The PDK used here is IHP SG13G2 with a modified .lib file: the timing, capacitance and power values were changed, while the .lef, .gds and wire RC files are unchanged. All results below are for the modified .lib, and differ from what the original PDK gives.

`config.mk`:
```
export PLATFORM = ihp-sg13g2
export DESIGN_NAME = agc_timepulse_ctrl
export DESIGN_NICKNAME = d
export VERILOG_FILES = /design/src/rtl/agc_timepulse_ctrl.sv
export SDC_FILE = /design/constraint.sdc
export NUM_CORES = 1
export LEC_CHECK = 0
export ABC_AREA = 1
export BUFFER_PORTS_ARGS = -buffer_cell sg13g2_buf_2
export CAP_MARGIN = 10
export CORE_UTILIZATION = 50
export DETAILED_ROUTE_END_ITERATION = 7
export LIB_FILES = /design/modified/sg13g2_stdcell_typ_1p20V_25C.lib
export MAX_ROUTING_LAYER = Metal4
export PLACE_DENSITY = 0.76
export SYNTH_ARGS = -nofsm -noshare
export SYNTH_HDL_FRONTEND = slang
export SYNTH_SLANG_ARGS = --single-unit
```
`constraint.sdc`:
```
create_clock -name clk -period 1.5 [get_ports clk]
set_input_delay 0.3 -clock clk [delete_from_list [all_inputs] [get_ports clk]]
set_output_delay 0.3 -clock clk [all_outputs]
set_load 0.01 [all_outputs]
```
`src/rtl/agc_timepulse_ctrl.sv`:
```
// AGC timepulse sequencer: one-hot T01..T(NUM_TP) train split into PHASES
// clocks each, memory-cycle (MCT) counting, single-MCT step/halt handshake
// and GOJAM restart.
module agc_timepulse_ctrl #(
  parameter int unsigned NUM_TP = 12,
  parameter int unsigned PHASES = 2,
  parameter int unsigned CW     = 16
) (
  input  logic              clk,
  input  logic              rst,
  input  logic              run,
  input  logic              step_mode,
  input  logic              step_req,
  input  logic              gojam,
  output logic [NUM_TP-1:0] tp,
  output logic              ph1,
  output logic              ph2,
  output logic              mct_end,
  output logic              halted,
  output logic              gojam_cycle,
  output logic [CW-1:0]     mct_count
);

  localparam int unsigned       PW       = (PHASES > 1) ? $clog2(PHASES) : 1;
  localparam logic [PW-1:0]     PH_LAST  = PW'(PHASES - 1);
  localparam logic [NUM_TP-1:0] TP_FIRST = NUM_TP'(1);

  localparam logic [1:0] S_IDLE = 2'd0;
  localparam logic [1:0] S_RUN  = 2'd1;
  localparam logic [1:0] S_HALT = 2'd2;

  logic [1:0]    state;
  logic [PW-1:0] phase;
  logic          running;
  logic          phase_last;
  logic          restart;
  logic          mct_done;

  // Decoded status, purely from registered state
  always_comb begin
    running    = (state == S_RUN);
    phase_last = (phase == PH_LAST);
    ph1        = running & (phase == '0);
    ph2        = running & phase_last;
    mct_end    = tp[NUM_TP-1] & phase_last;
    halted     = (state == S_HALT);
    // GOJAM only acts once the sequencer has been started
    restart    = gojam & (state != S_IDLE);
    // tp is nonzero only in RUN, so mct_end already implies RUN
    mct_done   = mct_end & ~gojam;
  end

  // Sequencer FSM: state, timepulse shift register and phase counter
  always_ff @(posedge clk or posedge rst) begin
    if (rst) begin
      state <= S_IDLE;
      tp    <= '0;
      phase <= '0;
    end else if (restart) begin
      state <= S_RUN;
      tp    <= TP_FIRST;
      phase <= '0;
    end else begin
      case (state)
        S_IDLE: begin
          if (run) begin
            state <= S_RUN;
            tp    <= TP_FIRST;
            phase <= '0;
          end
        end
        S_RUN: begin
          if (!phase_last) begin
            phase <= phase + PW'(1);
          end else begin
            phase <= '0;
            if (!tp[NUM_TP-1]) begin
              tp <= tp << 1;
            end else if (!run) begin
              state <= S_IDLE;
              tp    <= '0;
            end else if (step_mode) begin
              state <= S_HALT;
              tp    <= '0;
            end else begin
              tp <= TP_FIRST;
            end
          end
        end
        S_HALT: begin
          if (!run) begin
            state <= S_IDLE;
          end else if (step_req) begin
            state <= S_RUN;
            tp    <= TP_FIRST;
            phase <= '0;
          end
        end
        default: begin
          state <= S_IDLE;
          tp    <= '0;
          phase <= '0;
        end
      endcase
    end
  end

  // MCT counter and GOJAM-origin flag; an aborted MCT is never counted
  always_ff @(posedge clk or posedge rst) begin
    if (rst) begin
      mct_count   <= '0;
      gojam_cycle <= 1'b0;
    end else if (restart) begin
      gojam_cycle <= 1'b1;
    end else if (mct_done) begin
      mct_count   <= mct_count + CW'(1);
      gojam_cycle <= 1'b0;
    end
  end

endmodule

```
`ihp-sg13g2_excerpts/config.mk`:
```
# From ihp-sg13g2/config.mk (excerpt)
# A value set with ?= is a default, which the design's own settings replace.
export DONT_USE_CELLS += \
sg13g2_lgcp_1 \
sg13g2_sighold \
sg13g2_slgcp_1 \
sg13g2_dfrbp_2
export MIN_ROUTING_LAYER    ?= Metal2
export MAX_ROUTING_LAYER    ?= Metal5
```
`ihp-sg13g2_excerpts/tech.lef`:
```
# From ihp-sg13g2/lef/sg13g2_tech.lef (excerpt)
LAYER Metal2
  TYPE ROUTING ;
  DIRECTION VERTICAL ;
  PITCH 0.48 ;
  WIDTH 0.20 ;
END Metal2
LAYER Metal3
  TYPE ROUTING ;
  DIRECTION HORIZONTAL ;
  PITCH 0.42 ;
  WIDTH 0.20 ;
END Metal3
LAYER Metal4
  TYPE ROUTING ;
  DIRECTION VERTICAL ;
  PITCH 0.48 ;
  WIDTH 0.20 ;
END Metal4
LAYER Metal5
  TYPE ROUTING ;
  DIRECTION HORIZONTAL ;
  PITCH 0.42 ;
  WIDTH 0.20 ;
END Metal5
# From ihp-sg13g2/lef/sg13g2_stdcell.lef (excerpt)
SITE CoreSite
  CLASS CORE ;
  SIZE 0.48 BY 3.78 ;
END CoreSite
```
`ihp-sg13g2_excerpts/setRC.tcl`:
```
# From ihp-sg13g2/setRC.tcl (excerpt)
# Resistance in kohm and capacitance in pF, per um of wire. Final timing uses extracted values instead.
set_layer_rc -layer Metal2 -resistance 2.53519E-03 -capacitance 1.69121E-04
set_layer_rc -layer Metal3 -resistance 1.54329E-03 -capacitance 1.82832E-04
set_layer_rc -layer Metal4 -resistance 6.31424E-04 -capacitance 1.66454E-04
set_layer_rc -layer Metal5 -resistance 6.84051E-04 -capacitance 8.57431E-05
set_wire_rc -signal -resistance 2.07259E-03 -capacitance 1.73072E-04
set_wire_rc -clock -resistance 2.48603E-03 -capacitance 1.44812E-04
```
`ihp-sg13g2_excerpts/modified/cells.lib`:
```
/* modified .lib (not the original values) */
/* Excerpt of the modified library that the flow read. Cells: for some kinds of gate, the type with
   the most total area after synthesis (run 1). Some cells of the worst setup path after synthesis
   (run 1) are included. Delay tables are given for some arcs of that path, cut to the rows and
   columns near its slews and loads. Of an arc's conditions, only those that set its delay on the
   path are kept. Further tables are examples, with their first few index points only. Other cells,
   attributes and tables are omitted. */
/* /design/modified/sg13g2_stdcell_typ_1p20V_25C.lib (modified) */
library (sg13g2_stdcell_typ_1p20V_25C) {
  delay_model : table_lookup;
  capacitive_load_unit (1,pf);
  leakage_power_unit : "1pW";
  time_unit : "1ns";
  voltage_unit : "1V";
  nom_voltage : 1.2;
  power_lut_template (POWER_7x7ds1) {
    variable_1 : input_transition_time;
    variable_2 : total_output_net_capacitance;
  }
  lu_table_template (TIMING_DELAY_7x7ds1) {
    variable_1 : input_net_transition;
    variable_2 : total_output_net_capacitance;
  }
  power_lut_template (passive_POWER_7x1ds1) {
    variable_1 : input_transition_time;
  }
  cell (sg13g2_a21oi_1) {
    area : 9.072;
    cell_leakage_power : 201.48;
    pin (Y) {
      direction : "output";
      function : "!((A1*A2)+B1)";
      timing () {
        related_pin : "A1";
        timing_sense : negative_unate;
        timing_type : combinational;
        cell_rise (TIMING_DELAY_7x7ds1) {
          index_1 ("0.0186, 0.0966, 0.174");
          index_2 ("0.001, 0.0234");
          values ( \
            "0.0501939, 0.191212", \
            "0.0777331, 0.225943", \
            "0.0928082, 0.255144" \
          );
        }
      }
    }
    pin (A1) {
      direction : "input";
      capacitance : 0.00256183;
    }
    pin (A2) {
      direction : "input";
      capacitance : 0.00259207;
    }
    pin (B1) {
      direction : "input";
      capacitance : 0.00244655;
    }
  }
  cell (sg13g2_buf_4) {
    area : 14.5152;
    cell_leakage_power : 792.782;
    pin (X) {
      direction : "output";
      function : "A";
      timing () {
        related_pin : "A";
        timing_sense : positive_unate;
        timing_type : combinational;
        cell_rise (TIMING_DELAY_7x7ds1) {
          index_1 ("0.0186, 0.0966");
          index_2 ("0.001, 0.0936");
          values ( \
            "0.102751, 0.212384", \
            "0.163215, 0.274563" \
          );
        }
      }
    }
    pin (A) {
      direction : "input";
      capacitance : 0.00314683;
    }
  }
  cell (sg13g2_dfrbpq_1) {
    area : 48.9888;
    cell_leakage_power : 561.568;
    pin (Q) {
      direction : "output";
      function : "IQ";
      timing () {
        related_pin : "CLK";
        timing_sense : non_unate;
        timing_type : rising_edge;
        cell_rise (TIMING_DELAY_7x7ds1) {
          index_1 ("0.0186, 0.0966");
          index_2 ("0.001, 0.0234, 0.039");
          values ( \
            "0.223526, 0.316825, 0.378767", \
            "0.277253, 0.371374, 0.433482" \
          );
        }
      }
    }
    pin (CLK) {
      direction : "input";
      capacitance : 0.00265889;
      internal_power () {
        rise_power (passive_POWER_7x1ds1) {
          index_1 ("0.0186, 0.0966");
          values ( \
            "0.0101631, 0.00980766" \
          );
        }
      }
    }
    pin (D) {
      direction : "input";
      capacitance : 0.00136284;
    }
    pin (RESET_B) {
      direction : "input";
      capacitance : 0.00488319;
    }
    ff (IQ,IQN) {
      clear : "RESET_B'";
      clocked_on : "CLK";
      next_state : "D";
    }
  }
  cell (sg13g2_inv_1) {
    area : 5.4432;
    cell_leakage_power : 89.4645;
    pin (Y) {
      direction : "output";
      function : "!(A)";
      internal_power () {
        related_pin : "A";
        rise_power (POWER_7x7ds1) {
          index_1 ("0.0186, 0.0966");
          index_2 ("0.001, 0.0234");
          values ( \
            "0.00177649, 0.00228446", \
            "0.00177597, 0.00200169" \
          );
        }
      }
    }
    pin (A) {
      direction : "input";
      capacitance : 0.00223661;
    }
  }
  cell (sg13g2_inv_2) {
    area : 7.2576;
    pin (Y) {
      direction : "output";
      function : "!(A)";
      timing () {
        related_pin : "A";
        timing_sense : negative_unate;
        timing_type : combinational;
        cell_rise (TIMING_DELAY_7x7ds1) {
          index_1 ("0.0186, 0.0966, 0.174, 0.3294");
          index_2 ("0.001, 0.0468, 0.078");
          values ( \
            "0.0232463, 0.109593, 0.165814", \
            "0.0437625, 0.164731, 0.223206", \
            "0.0537245, 0.208137, 0.273629", \
            "0.0656166, 0.275713, 0.358223" \
          );
        }
      }
    }
    pin (A) {
      direction : "input";
      capacitance : 0.00442641;
    }
  }
  cell (sg13g2_nand3_1) {
    area : 9.072;
    cell_leakage_power : 137.752;
    pin (Y) {
      direction : "output";
      function : "!(A*B*C)";
      timing () {
        related_pin : "B";
        timing_sense : negative_unate;
        timing_type : combinational;
        cell_fall (TIMING_DELAY_7x7ds1) {
          index_1 ("0.0186, 0.0966, 0.174");
          index_2 ("0.001, 0.0234");
          values ( \
            "0.0490496, 0.173552", \
            "0.0729568, 0.20522", \
            "0.0887219, 0.234242" \
          );
        }
      }
      internal_power () {
        related_pin : "C";
        rise_power (POWER_7x7ds1) {
          index_1 ("0.0186, 0.0966, 0.174");
          index_2 ("0.001, 0.0234, 0.039");
          values ( \
            "0.00260777, 0.00262099, 0.00257706", \
            "0.00237236, 0.00250268, 0.00249626", \
            "0.00243877, 0.00244014, 0.00247539" \
          );
        }
      }
    }
    pin (A) {
      direction : "input";
      capacitance : 0.00213103;
    }
    pin (B) {
      direction : "input";
      capacitance : 0.00222702;
    }
    pin (C) {
      direction : "input";
      capacitance : 0.00220459;
    }
  }
  cell (sg13g2_nand4_1) {
    area : 10.8864;
    pin (Y) {
      direction : "output";
      function : "!(A*B*C*D)";
      timing () {
        related_pin : "B";
        timing_sense : negative_unate;
        timing_type : combinational;
        cell_fall (TIMING_DELAY_7x7ds1) {
          index_1 ("0.0186, 0.0966");
          index_2 ("0.001, 0.0234");
          values ( \
            "0.0655253, 0.229262", \
            "0.0893361, 0.258727" \
          );
        }
      }
    }
    pin (A) {
      direction : "input";
      capacitance : 0.00212456;
    }
    pin (B) {
      direction : "input";
      capacitance : 0.00222765;
    }
    pin (C) {
      direction : "input";
      capacitance : 0.00224151;
    }
    pin (D) {
      direction : "input";
      capacitance : 0.00221951;
    }
  }
  cell (sg13g2_nor2b_2) {
    area : 12.7008;
    cell_leakage_power : 315.405;
    pin (Y) {
      direction : "output";
      function : "!(A+!B_N)";
      timing () {
        related_pin : "A";
        timing_sense : negative_unate;
        timing_type : combinational;
        cell_rise (TIMING_DELAY_7x7ds1) {
          index_1 ("0.0186, 0.0966, 0.174");
          index_2 ("0.001, 0.0468");
          values ( \
            "0.0439323, 0.238693", \
            "0.0733666, 0.289207", \
            "0.0882356, 0.337225" \
          );
        }
      }
    }
    pin (A) {
      direction : "input";
      capacitance : 0.00572837;
    }
    pin (B_N) {
      direction : "input";
      capacitance : 0.00270727;
    }
  }
  cell (sg13g2_o21ai_1) {
    area : 9.072;
    cell_leakage_power : 165.898;
    pin (Y) {
      direction : "output";
      function : "!((A1+A2)*B1)";
      timing () {
        related_pin : "A1";
        timing_sense : negative_unate;
        timing_type : combinational;
        cell_rise (TIMING_DELAY_7x7ds1) {
          index_1 ("0.0186, 0.0966");
          index_2 ("0.001, 0.0234, 0.039");
          values ( \
            "0.103604, 0.346622, 0.513025", \
            "0.14779, 0.39685, 0.563692" \
          );
        }
      }
    }
    pin (A1) {
      direction : "input";
      capacitance : 0.00306811;
    }
    pin (A2) {
      direction : "input";
      capacitance : 0.00303995;
    }
    pin (B1) {
      direction : "input";
      capacitance : 0.00292076;
    }
  }
  cell (sg13g2_xnor2_1) {
    area : 14.5152;
    cell_leakage_power : 249.302;
    pin (Y) {
      direction : "output";
      function : "!(A^B)";
      timing () {
        related_pin : "B";
        timing_sense : positive_unate;
        timing_type : combinational;
        when : "A";
        cell_fall (TIMING_DELAY_7x7ds1) {
          index_1 ("0.0186, 0.0966, 0.174");
          index_2 ("0.001, 0.0234, 0.039");
          values ( \
            "0.0805727, 0.182773, 0.254029", \
            "0.116433, 0.221336, 0.292839", \
            "0.139718, 0.245916, 0.317395" \
          );
        }
      }
    }
    pin (A) {
      direction : "input";
      capacitance : 0.00421634;
    }
    pin (B) {
      direction : "input";
      capacitance : 0.00381623;
    }
  }
}
```
The following results are with the modified .lib, not the original.
======== The excerpt's cells in the synthesized netlist (run 1) ========
instances and area
  cell                          count  area of all instances (µm²)
  dfrbpq_1                      32     1567.6
  nand3_1                       24     217.7
  inv_1                         38     206.8
  xnor2_1                       11     159.7
  o21ai_1                       15     136.1
  nand4_1                       6      65.3
  inv_2                         6      43.5
  a21oi_1                       4      36.3
  buf_4                         2      29.0
  nor2b_2                       2      25.4
  types not in the excerpt (6)  32     263.1
  total                         172    2750.6

======== Worst setup path after synthesis (run 1), arc by arc ========
OpenSTA, ideal clock, no wires.
start of the path
  kind .................................... register -> register
  launch clock arrival .................... 0.0000 ns
arcs
  cell      timing arc  edge in and out  input slew (ns)  fanout  load capacitance (pF)  arc delay (ns)  output arrival (ns)
  dfrbpq_1  CLK to Q    rise to rise     0.0000           5       0.0191                 0.2858          0.2858
  nand3_1   B to Y      rise to fall     0.1237           2       0.0082                 0.1222          0.4080
  inv_2     A to Y      fall to rise     0.0926           5       0.0120                 0.0713          0.4793
  nand4_1   B to Y      rise to fall     0.0581           3       0.0137                 0.1722          0.6514
  inv_2     A to Y      fall to rise     0.1728           3       0.0068                 0.0732          0.7246
  nand3_1   A to Y      rise to fall     0.0608           2       0.0081                 0.0949          0.8195
  inv_2     A to Y      fall to rise     0.0924           2       0.0043                 0.0513          0.8707
  nand2_1   A to Y      rise to fall     0.0396           1       0.0038                 0.0448          0.9155
  xnor2_1   B to Y      fall to fall     0.0438           1       0.0014                 0.0939          1.0094
at the end point
  data arrival time ....................... 1.0094 ns
  required time ........................... 1.3194 ns
  slack ................................... 0.3100 ns

The following results are with the modified .lib, not the original.
==> summary.md, run 1 <==
| Metric | Value |
|---|---|
| Fin. Hold Viols | 0 |
| P&R area growth vs syn | 20.12% |
| Die footprint | 11,920 sq um |
| Slew @ Worst Pin | 311.8 ps |
| RR Endpoint | mct_count[14] |
| Worst reg2reg path depth | 8 |
| H-tree depth | 3 |
| WL/cell | 20.31 um |
| Number of buffers created by CTS | 9 |
| Synth top area cells | dfrbpq_1 (57%), nand3_1 (7.9%), inv_1 (7.5%) |
| Top cells by count, synth | inv_1 (38), dfrbpq_1 (32), nand3_1 (24) |
| Largest net degree at the start of global routing | 9 |
| R2r setup slk | 170 ps |
| DRT antenna net count | 0 |
| Final #Nets | 236 |
| Max Cap Viol | 0 |
| Synth warn | 1 |
| CTS tree | done |
| Diode count | 0 |
| Core Region | 5274 sq um |
| Vias in the first global route | 1,231 |
| HP Class | in2reg |
| Synth Cell Area | 2751 sq um |
| Crit path arrival time | 1060 ps |
| Syn nets | 178 |
| Seq/Total Area, Yosys | 0.5699 |
| Hold Path Origin | gojam |
| Setup Viol. Count Final | 0 |
| FMAX | 734.3 MHz |
| Vias per inst | 5.254 |
| Crit path max fanout | 4 |
| Peak VDD IR | 6.143 mV |
| Startpoint types | flip-flop |
| Outcome | completed |
| Pins over their fanout limit | 0 |
| Num rows | 19 |
| Crit path required time | 1200 ps |
| Hpwl dp | 3.554 mm |
| Worst-path clk slew | 50 ps |
| Cell count after synthesis | 172 |
| Synth unique cells | 16 |
| Total Wirelength | 4.631 mm |
| # fillers | 295 |
| Period minus WS final | 1362 ps |
| Antenna violations before repair | 0 |
| Avg Cell Area, Syn | 15.99 sq um |
| Initial core utilization | 0.5215 |
| TritonRoute pass-1 iters | 4 |
| N_taps | 0 |
| Grt ovf | 0 |
| Seq cells post-synth | 32 |
| Placed instance area | 3139 sq um |
| Final period util | 0.9079 |
| Worst Hold Depth | 3 |
| Design Power | 1914 uW |
| Count leader, synth | inv_1 |
| Slew margin rel. | 0.8756 |
| DRC viols | 0 |
| Skew-Pair Late Insertion Delay | 330 ps |
| Routability-driven placement congestion ratio | 0.6510 |
| Endpoint type of the worst setup path | output pin |
| Dominant cell type by area after synthesis | dfrbpq_1 |
| RSZ-0062 raised after global routing | false |
| Share of post-route cells with drive strength above 1 | 0.2675 |
| Synth Flop Type | dfrbpq_1 |
| Starting DRT DRC Count | 73 |
| Slew Limit Fails | 0 |
| Fin util | 0.6264 |
| GRT Total Usage | 0.08032 |
| Fin area | 3304 sq um |
| R2R Path Start | tp[11] |
| Setup tns final | 0 ps |
| First-pass GRT wire length | 7.401 mm |
| Static leakage | 0.2305 uW |
| Clock skew | 6.123 ps |
| Port Buf Inserts | 38 |
| Die W | 109.2 um |
| Vias | 1,198 |
| Synth top area share | 0.5699 |
| I/O Pins | 39 |
| Clock buffer depth | 2 |
| CTS root buf | buf_4 |
| Critical path class | reg2out |
| Worst Hold End | gojam_cycle |
| PD cells | 579.4 nW/um^2 |
| Clock Sinks | 32 |
| Die H | 109.2 um |
## timing repair
item,in CTS,in global routing
endpoints found under the setup margin,0,13
setup buffers,0,1
gates resized for setup,0,7
hold buffers,0,0
## report_power, final
part	total, uW	switching (uW)	internal [uW]
Sequential	1150	30.7	1120
Clock	419	186	233
Combinational	342	192	149
Total	1910	409	1500
## through the flow
| stage | std cells | hold WS (ps) | setup WS [ps] |
|---|---|---|---|
| floorplan | 172 | 399.5 | 151.1 |
| global placement | 218 | 382.0 | 42.12 |
| detailed placement | 218 | 385.1 | 3.848 |
| CTS | 227 | 260.8 | 92.38 |
| global route | 228 | 258.8 | 16.26 |
| finish | 228 | 274.6 | 138.1 |
## area by class of cell
type	instances	area (sq um)	area share
multi-input cells	92	878.2	0.2658
inverters	45	274.0	0.08292
repair buffers	50	451.8	0.1367
flip-flops and latches	32	1569	0.4750
clock buffers	9	130.6	0.03954
## worst max-delay path: stages, from the launching register on
cell	delay [ps]
dfrbpq_2	290
inv_2	60
nand2_1	50
inv_1	90
nand2_1	50
inv_1	60
buf_2	130
## cell usage in the layout (no fill, tap or decap)
master and n:
a21oi_1 4, buf_1 9, buf_2 40, buf_4 9, buf_8 1, dfrbpq_1 31, dfrbpq_2 1, inv_1 37
inv_2 6, inv_4 1, inv_8 1, nand2_1 23, nand2b_1 3, nand3_1 24, nand4_1 6, nor2_1 2
nor2b_2 2, o21ai_1 15, xnor2_1 11, xor2_1 2
## how the worst max path moves through the flow
stage	slack, ps	from	end	depth (start not counted)
5_1_grt	20	state[1]	ph1	6
4_1_cts	90	state[1]	tp[11]	11
6_report	140	state[1]	ph1	6
3_3_place_gp	40	gojam	mct_count[14]	10
2_1_floorplan	150	rst	gojam_cycle	1
3_5_place_dp	4	gojam	mct_count[14]	10
## logic make-up after synthesis
logic type,count (synthesis),synth area share
simple gates,60,0.1880
buf+inv,48,0.1108
flops,32,0.5699
compound gates,19,0.06266
xor+xnor,13,0.06860
## state kept, by name, indices dropped and copies added, names as in the netlist
signal / flops
mct_count: 16
tp: 12
state: 2
gojam_cycle: 1
phase: 1
## per-layer routing
metal / global-route usage / vias to the layer above / part of all wire / routed length (um)
Metal5: - / - / 0 / 0
Metal1: - / 674 / - / -
Metal2: 0.1511 / 510 / 0.55 / 2566
Metal4: 0 / 0 / 0.012 / 55
Metal3: 0.08734 / 14 / 0.43 / 2009
No activity file was read; power rests on OpenSTA's default activity.
==> inputs of run 2 (changes only) <==
Settings changed: ABC_AREA 1 to default, REMOVE_ABC_BUFFERS from default to 1.
The following results are with the modified .lib, not the original.
==> run 2 against run 1 <==
Power decreased by 19%. Critical path depth decreased by 3. Sequential power decreased by 7%. Clock skew shrank 0.60 ps. Final cell count fell by 11%. Sequential share of layout area fell by 0.43 points. Via count down 2.8%. Area after synthesis is 0.33% higher. Count of clock-buffer cells in the layout did not move. Utilization rose by 0.38 points. Largest power group unchanged. Highest routed layer unchanged.
==> summary.md, run 2 <==
| Metric | Value |
|---|---|
| Fin. Hold Viols | 0 (unchanged) |
| Die H | 109.3 um (+0.11%) |
| Seq/Total Area, Yosys | 0.5681 (-0.001858) |
| Crit path max fanout | 7 (+3) |
| Endpoint type of the worst setup path | output pin |
| CP max stage cell | dfrbpq_2 |
| Cells after DPL | 190 (-13%) |
| Startpoint types | flip-flop |
| Slew @ Worst Pin | 300.8 ps (-11.01 ps) |
| DRC viols | 0 (unchanged) |
| Reg with most FFs | mct_count |
| Antenna violations before repair | 0 (unchanged) |
| CTS root buf | buf_4 |
| GRT Total Usage | 0.08027 (about the same) |
| P&R area growth vs syn | 21.24% |
| Synth Flop Type | dfrbpq_1 |
| Skew-Pair Late Insertion Delay | 320 ps (about the same) |
| Routability-driven placement congestion ratio | 0.6259 (-3.9%) |
| Pre-CTS setup slack | 8.176 ps (+4.328 ps) |
| Slew margin rel. | 0.8800 (+0.004391) |
| Worst-path clk slew | 50 ps (about the same) |
| Starting DRT DRC Count | 49 (-33%) |
| Count leader, synth | dfrbpq_1 |
| PD cells | 465.7 nW/um^2 (-20%) |
| Critical path class | reg2out |
| Max FFs per register | 16 (unchanged) |
| # fillers | 273 (-7.5%) |
| Vias | 1,164 (-2.8%) |
| Vias per inst | 5.734 (+9.1%) |
| Die footprint | 11,940 sq um (+0.22%) |
| Max Cap Viol | 0 (unchanged) |
| Outcome | completed |
| Area taken by multi-input logic gates | 1085 sq um (+24%) |
| Clock buffer depth | 2 (unchanged) |
| Number of buffers created by CTS | 9 (unchanged) |
| Vias in the first global route | 1,201 (-2.4%) |
| Initial core utilization | 0.5198 (-0.001677) |
| Port Buf Inserts | 38 (unchanged) |
| Setup tns final | 0 ps (unchanged) |
| FMAX | 708.1 MHz (-3.6%) |
| Most frequent cells in the layout | buf_2 (42), dfrbpq_1 (28), buf_1 (16) |
| Clock skew | 5.526 ps (-0.5971 ps) |
| Setup ws final | 87.74 ps (-50.37 ps) |
| CTS tree | done |
| Grt ovf | 0 (unchanged) |
| Top flop regs | mct_count (16), tp (12), state (2) |
| Period minus WS final | 1412 ps (+50.37 ps) |
| H-tree depth | 3 (unchanged) |
| Num rows | 19 (unchanged) |
| Clock Sinks | 32 (unchanged) |
| Diode count | 0 (unchanged) |
| Core Region | 5309 sq um (+0.65%) |
| Hpwl dp | 3.622 mm (+1.9%) |
| Crit path arrival time | 1110 ps (+50 ps) |
| Pins over their fanout limit | 0 (unchanged) |
| Hold Path Origin | step_req |
| Largest net degree at the start of global routing | 9 (unchanged) |
| Avg Cell Area, Syn | 19.85 sq um (+24%) |
| Compound-Gate Fraction of Synth Area | 0.03613 (-0.02653) |
| DRT antenna net count | 0 (unchanged) |
| Cells along the critical path | buf_2, nor2_1, buf_2 |
| Slew Limit Fails | 0 (unchanged) |
| Simple-Gate Fraction of Synth Area | 0.1913 (+0.003332) |
| Total Wirelength | 4.558 mm (-1.6%) |
| Static leakage | 0.2431 uW (+5.5%) |
| CTS Hold Bufs | 0 (unchanged) |
| Synth top area share | 0.5681 (-0.001858) |
| R2R Path Start | state[1] |
| Most common cell on crit path | buf_2 |
| Top cells by count, synth | dfrbpq_1 (32), and2_1 (13), mux2_1 (12), nor2_1 (12), xnor2_1 (12) |
| Setup crit start | state[0] |
| Sequential cell area | 1575 sq um (+0.35%) |
| Largest family of logic cells by synthesized area | simple AND/OR/NAND/NOR gates |
| XOR/XNOR Fraction of Synth Area | 0.08416 (+0.01556) |
| Die W | 109.3 um (+0.11%) |
| Crit-path max cell delay | 310 ps (+20 ps) |
| Synth top area cells | dfrbpq_1 (57%), mux2_1 (7.9%), xnor2_1 (6.3%) |
| I/O Pins | 39 (unchanged) |
| Design Power | 1558 uW (-19%) |
| Fin util | 0.6302 (+0.003793) |
| Non-Filler Instances | 203 (-11%) |
| Final #Nets | 211 (-11%) |
| Dominant cell type by area after synthesis | dfrbpq_1 |
| Synth warn | 1 (unchanged) |
| Crit path required time | 1200 ps (about the same) |
| First-pass GRT wire length | 7.473 mm (+0.97%) |
| Peak VDD IR | 2.391 mV (-61%) |
| Seq cells post-synth | 32 (unchanged) |
| Post-synthesis mux area share | 0.07890 (+0.07890) |
| TritonRoute pass-1 iters | 4 (unchanged) |
| Synth unique cells | 26 (+10) |
| Cell count after synthesis | 139 (-19%) |
| RSZ-0062 raised after global routing | true |
| HP Class | in2reg |
| Commonest non-fill, non-tap cell in the layout | buf_2 |
| Share of post-route cells with drive strength above 1 | 0.2956 (+0.02802) |
| Final period util | 0.9415 (+0.03358) |
| Setup Viol. Count Final | 0 (unchanged) |
| N_taps | 0 (unchanged) |
| Synth Cell Area | 2760 sq um (+0.33%) |
| WL/cell | 22.45 um (+11%) |
[run 2: cell count changes after synthesis, sizes merged, moves of 2 or more]
cell | before | now
or2 | 0 | 2
nor4 | 0 | 2
nor2b | 2 | 0
a22oi | 0 | 2
nand3 | 24 | 4
and2 | 0 | 13
nand2 | 23 | 8
nor2 | 2 | 12
xor2 | 2 | 4
nor3 | 0 | 5
mux2 | 0 | 12
inv | 45 | 8
o21ai | 15 | 4
[run 2: critical path: cells and delay by family (launching register included)]
family | cells | cell delay (ps)
buffers and inverters | 2 | 350
and+or+nand+nor | 1 | 140
DFF | 1 | 310
[run 2: final timing paths]
check,to,slack [ps],cells past startpoint
max in group asynchronous,mct_count[13],610,3
hold reg to reg,mct_count[15],390,1
hold / removal,state[0],230,3
setup reg to reg,tp[8],100,5
setup / recovery,halted,90,3
min in group asynchronous,mct_count[14],460,2
[run 2: logic make-up after synthesis]
family	after synthesis
mux	12
simple gates	57
xor+xnor	16
flops	32
buf+inv	12
compound gates	10
[run 2: layer usage]
layer,wire [um],up-vias,global-route usage
Metal1,-,627,-
Metal2,2479,524,0.1441
Metal3,2042,13,0.09239
Metal4,35,0,0
Metal5,0,-,-
[run 2: stage by stage]
step	instance area, sq um	hold slack, ps
CTS	3290	225.5
finish	3346	234.6
detailed placement	3159	379.4
floorplan	2689	386.9
global route	3346	224.1
global placement	3159	371.6
[run 2: report_power, final]
group / total (uW) / internal [uW] / switching, uW
sequential: 1070 / 1060 / 9.24
combinational: 80.7 / 42.1 / 38.5
clock: 405 / 233 / 172
total: 1560 / 1340 / 220
[run 2: layout make-up]
| class | count | area share |
|---|---|---|
| clock buffers | 9 | 0.03905 |
| flip-flops and latches | 32 | 0.4707 |
| multi-input cells | 95 | 0.3243 |
| repair buffers | 59 | 0.1529 |
| inverters | 8 | 0.01302 |
[run 2: timing repair]
item / 4_1_cts / 5_1_grt
setup buffers: 0 / 4
gates resized for setup: 0 / 10
hold endpoints to repair: 0 / 0
setup endpoints to repair: 0 / 18
==> inputs of run 3 (changes only) <==
Settings changed: ABC_AREA from default to 1.
The following results are with the modified .lib, not the original.
==> run 3 against run 2 <==
Clock skew shrank 1.1 ps. Critical path depth grew 3. Global-route usage shrank 0.32 points. Critical endpoint is now ph1. Largest cell class unchanged. Die area shrank 0.22%. First-iteration DRC count shrank 49%. Highest routed layer unchanged. Combinational power grew to 3.9 times the previous value. Sequential power grew 8%. Via count grew 1.1%.
==> summary.md, run 3 (synthesis gave the netlist of run 1 again) <==
| Metric | Value |
|---|---|
| Setup tns final | 0 ps (unchanged) |
| Critical path's top delay family | buffers and inverters |
| Reg with most FFs | mct_count |
| Clock skew | 4.392 ps (-1.134 ps) |
| GRT Total Usage | 0.07708 (-0.003189) |
| WL/cell | 19.42 um (-13%) |
| Crit path arrival time | 1050 ps (-60 ps) |
| CTS tree | done |
| Slew margin rel. | 0.8769 (-0.003144) |
| Max FFs per register | 16 (unchanged) |
| Final period util | 0.9018 (-0.03975) |
| R2R Path Start | state[1] |
| Peak VDD IR | 11.96 mV (+400%) |
| N_taps | 0 (unchanged) |
| Design Power | 1874 uW (+20%) |
| P&R area growth vs syn | 19.13% |
| CP max stage cell | dfrbpq_1 |
| Outcome | completed |
| Grt ovf | 0 (unchanged) |
| Most frequent cells in the layout | buf_2 (41), inv_1 (38), dfrbpq_1 (31) |
| FMAX | 739.3 MHz (+4.4%) |
| R2r setup slk | 160 ps (+60 ps) |
| RSZ-0062 raised after global routing | false |
| Hpwl dp | 3.511 mm (-3.1%) |
| HP Class | in2reg |
| First-pass GRT wire length | 7.106 mm (-4.9%) |
| Slew @ Worst Pin | 308.7 ps (+7.885 ps) |
| Worst reg2reg path depth | 11 (+6) |
| Top flop regs | mct_count (16), tp (12), state (2) |
| Pre-CTS setup slack | 78.74 ps (+70.57 ps) |
| CTS root buf | buf_4 |
| Commonest non-fill, non-tap cell in the layout | buf_2 |
| Port Buf Inserts | 38 (unchanged) |
| Number of post-CTS setup repair buffers | 0 (unchanged) |
| Skew-Pair Late Insertion Delay | 330 ps (about the same) |
| RR Endpoint | tp[7] |
| Die footprint | 11,920 sq um (-0.22%) |
| Final #Nets | 235 (+11%) |
| Num rows | 19 (unchanged) |
| DRC viols | 0 (unchanged) |
| Fin. Hold Viols | 0 (unchanged) |
| Max Cap Viol | 0 (unchanged) |
| Static leakage | 0.2322 uW (-4.5%) |
| Startpoint types | flip-flop |
| Clock buffer depth | 2 (unchanged) |
| PD cells | 571.8 nW/um^2 (+23%) |
| Die H | 109.2 um (-0.11%) |
| Vias in the first global route | 1,222 (+1.7%) |
| Clock Sinks | 32 (unchanged) |
| Critical path class | reg2out |
| Worst Hold Depth | 3 (unchanged) |
| Starting DRT DRC Count | 25 (-49%) |
| Die W | 109.2 um (-0.11%) |
| H-tree depth | 3 (unchanged) |
| Setup ws final | 147.4 ps (+59.63 ps) |
| Antenna violations before repair | 0 (unchanged) |
| Number of buffers created by CTS | 9 (unchanged) |
| I/O Pins | 39 (unchanged) |
| Share of post-route cells with drive strength above 1 | 0.2643 (-0.03125) |
| Non-Filler Instances | 227 (+12%) |
| Cells along the critical path | inv_2, nand2_1, inv_1, nand2_1, inv_1, buf_2 |
| Largest net degree at the start of global routing | 9 (unchanged) |
| Routability-driven placement congestion ratio | 0.6206 (-0.85%) |
| Setup Viol. Count Final | 0 (unchanged) |
| Worst-path clk slew | 50 ps (about the same) |
| Crit path required time | 1200 ps (about the same) |
| Pins over their fanout limit | 0 (unchanged) |
| Core Region | 5274 sq um (-0.65%) |
| Vias | 1,177 (+1.1%) |
| Total Wirelength | 4.409 mm (-3.3%) |
| Diode count | 0 (unchanged) |
| Buf/Inv on CP | 4 (+2) |
| Worst Hold End | state[1] |
| Crit path max fanout | 4 (-3) |
| Period minus WS final | 1353 ps (-59.63 ps) |
| DRT antenna net count | 0 (unchanged) |
| Vias per inst | 5.185 (-9.6%) |
| Crit-path max cell delay | 290 ps (-20 ps) |
| TritonRoute pass-1 iters | 4 (unchanged) |
| Initial core utilization | 0.5215 (+0.001677) |
| Hold Path Origin | run |
| Cells after DPL | 218 (+15%) |
| Slew Limit Fails | 0 (unchanged) |
| Endpoint type of the worst setup path | output pin |
## run 3: cell types whose count changed in the layout (fill, tap and decap cells not counted), sizes merged, moves of 5 or more
cell / before / now
mux2: 12 / 0
and2: 13 / 0
nor2: 12 / 2
nand2: 8 / 23
inv: 8 / 45
buf: 68 / 58
nand3: 4 / 24
o21ai: 4 / 15
nor3: 5 / 0
## run 3: tightest hold or removal path, stage by stage
cell and delay (ps):
buf_2 100, nand4_1 70, o21ai_1 70
## run 3: what timing repair did
action                                  4_1_cts  5_1_grt
endpoints found under the setup margin        0        6
hold buffers                                  0        0
gates resized for setup                       0        2
## run 3: stage by stage
step / hold slack, ps / area (sq um) / util
floorplan: 402.4 / 2714 / -
global placement: 382.6 / 3143 / 0.5958
detailed placement: 385.4 / 3143 / 0.5958
CTS: 248.4 / 3273 / 0.6206
global route: 247.3 / 3277 / 0.6213
finish: 264.1 / 3277 / 0.6213
## run 3: layout make-up
type                            instances  area [sq um]
Clock buffer                            9         130.6
Fill cell                             294          1998
Inverter                               45         268.5
Multi-Input combinational cell         92         878.2
Sequential cell                        32          1569
Timing Repair Buffer                   49         430.0
## run 3: how the worst max path moves through the flow
stage,startpoint,endpoint,depth (start not counted)
floorplan,rst,gojam_cycle,1
global placement,run,tp[10],8
detailed placement,gojam,mct_count[14],10
CTS,state[0],tp[1],9
global route,state[1],tp[5],8
finish,state[1],ph1,6
## run 3: where the power goes
group / switching [uW] / total, uW / internal [uW]
Combinational: 183 / 312 / 129
Clock: 172 / 404 / 232
Sequential: 32.0 / 1160 / 1120
Total: 387 / 1870 / 1490
## run 3: routing by layer
| metal | vias up | wire length, um | global-route usage |
|---|---|---|---|
| Metal1 | 674 | - | - |
| Metal3 | 6 | 1893 | 0.08526 |
| Metal2 | 497 | 2478 | 0.1431 |
| Metal4 | 0 | 37 | 0 |
| Metal5 | - | 0 | - |
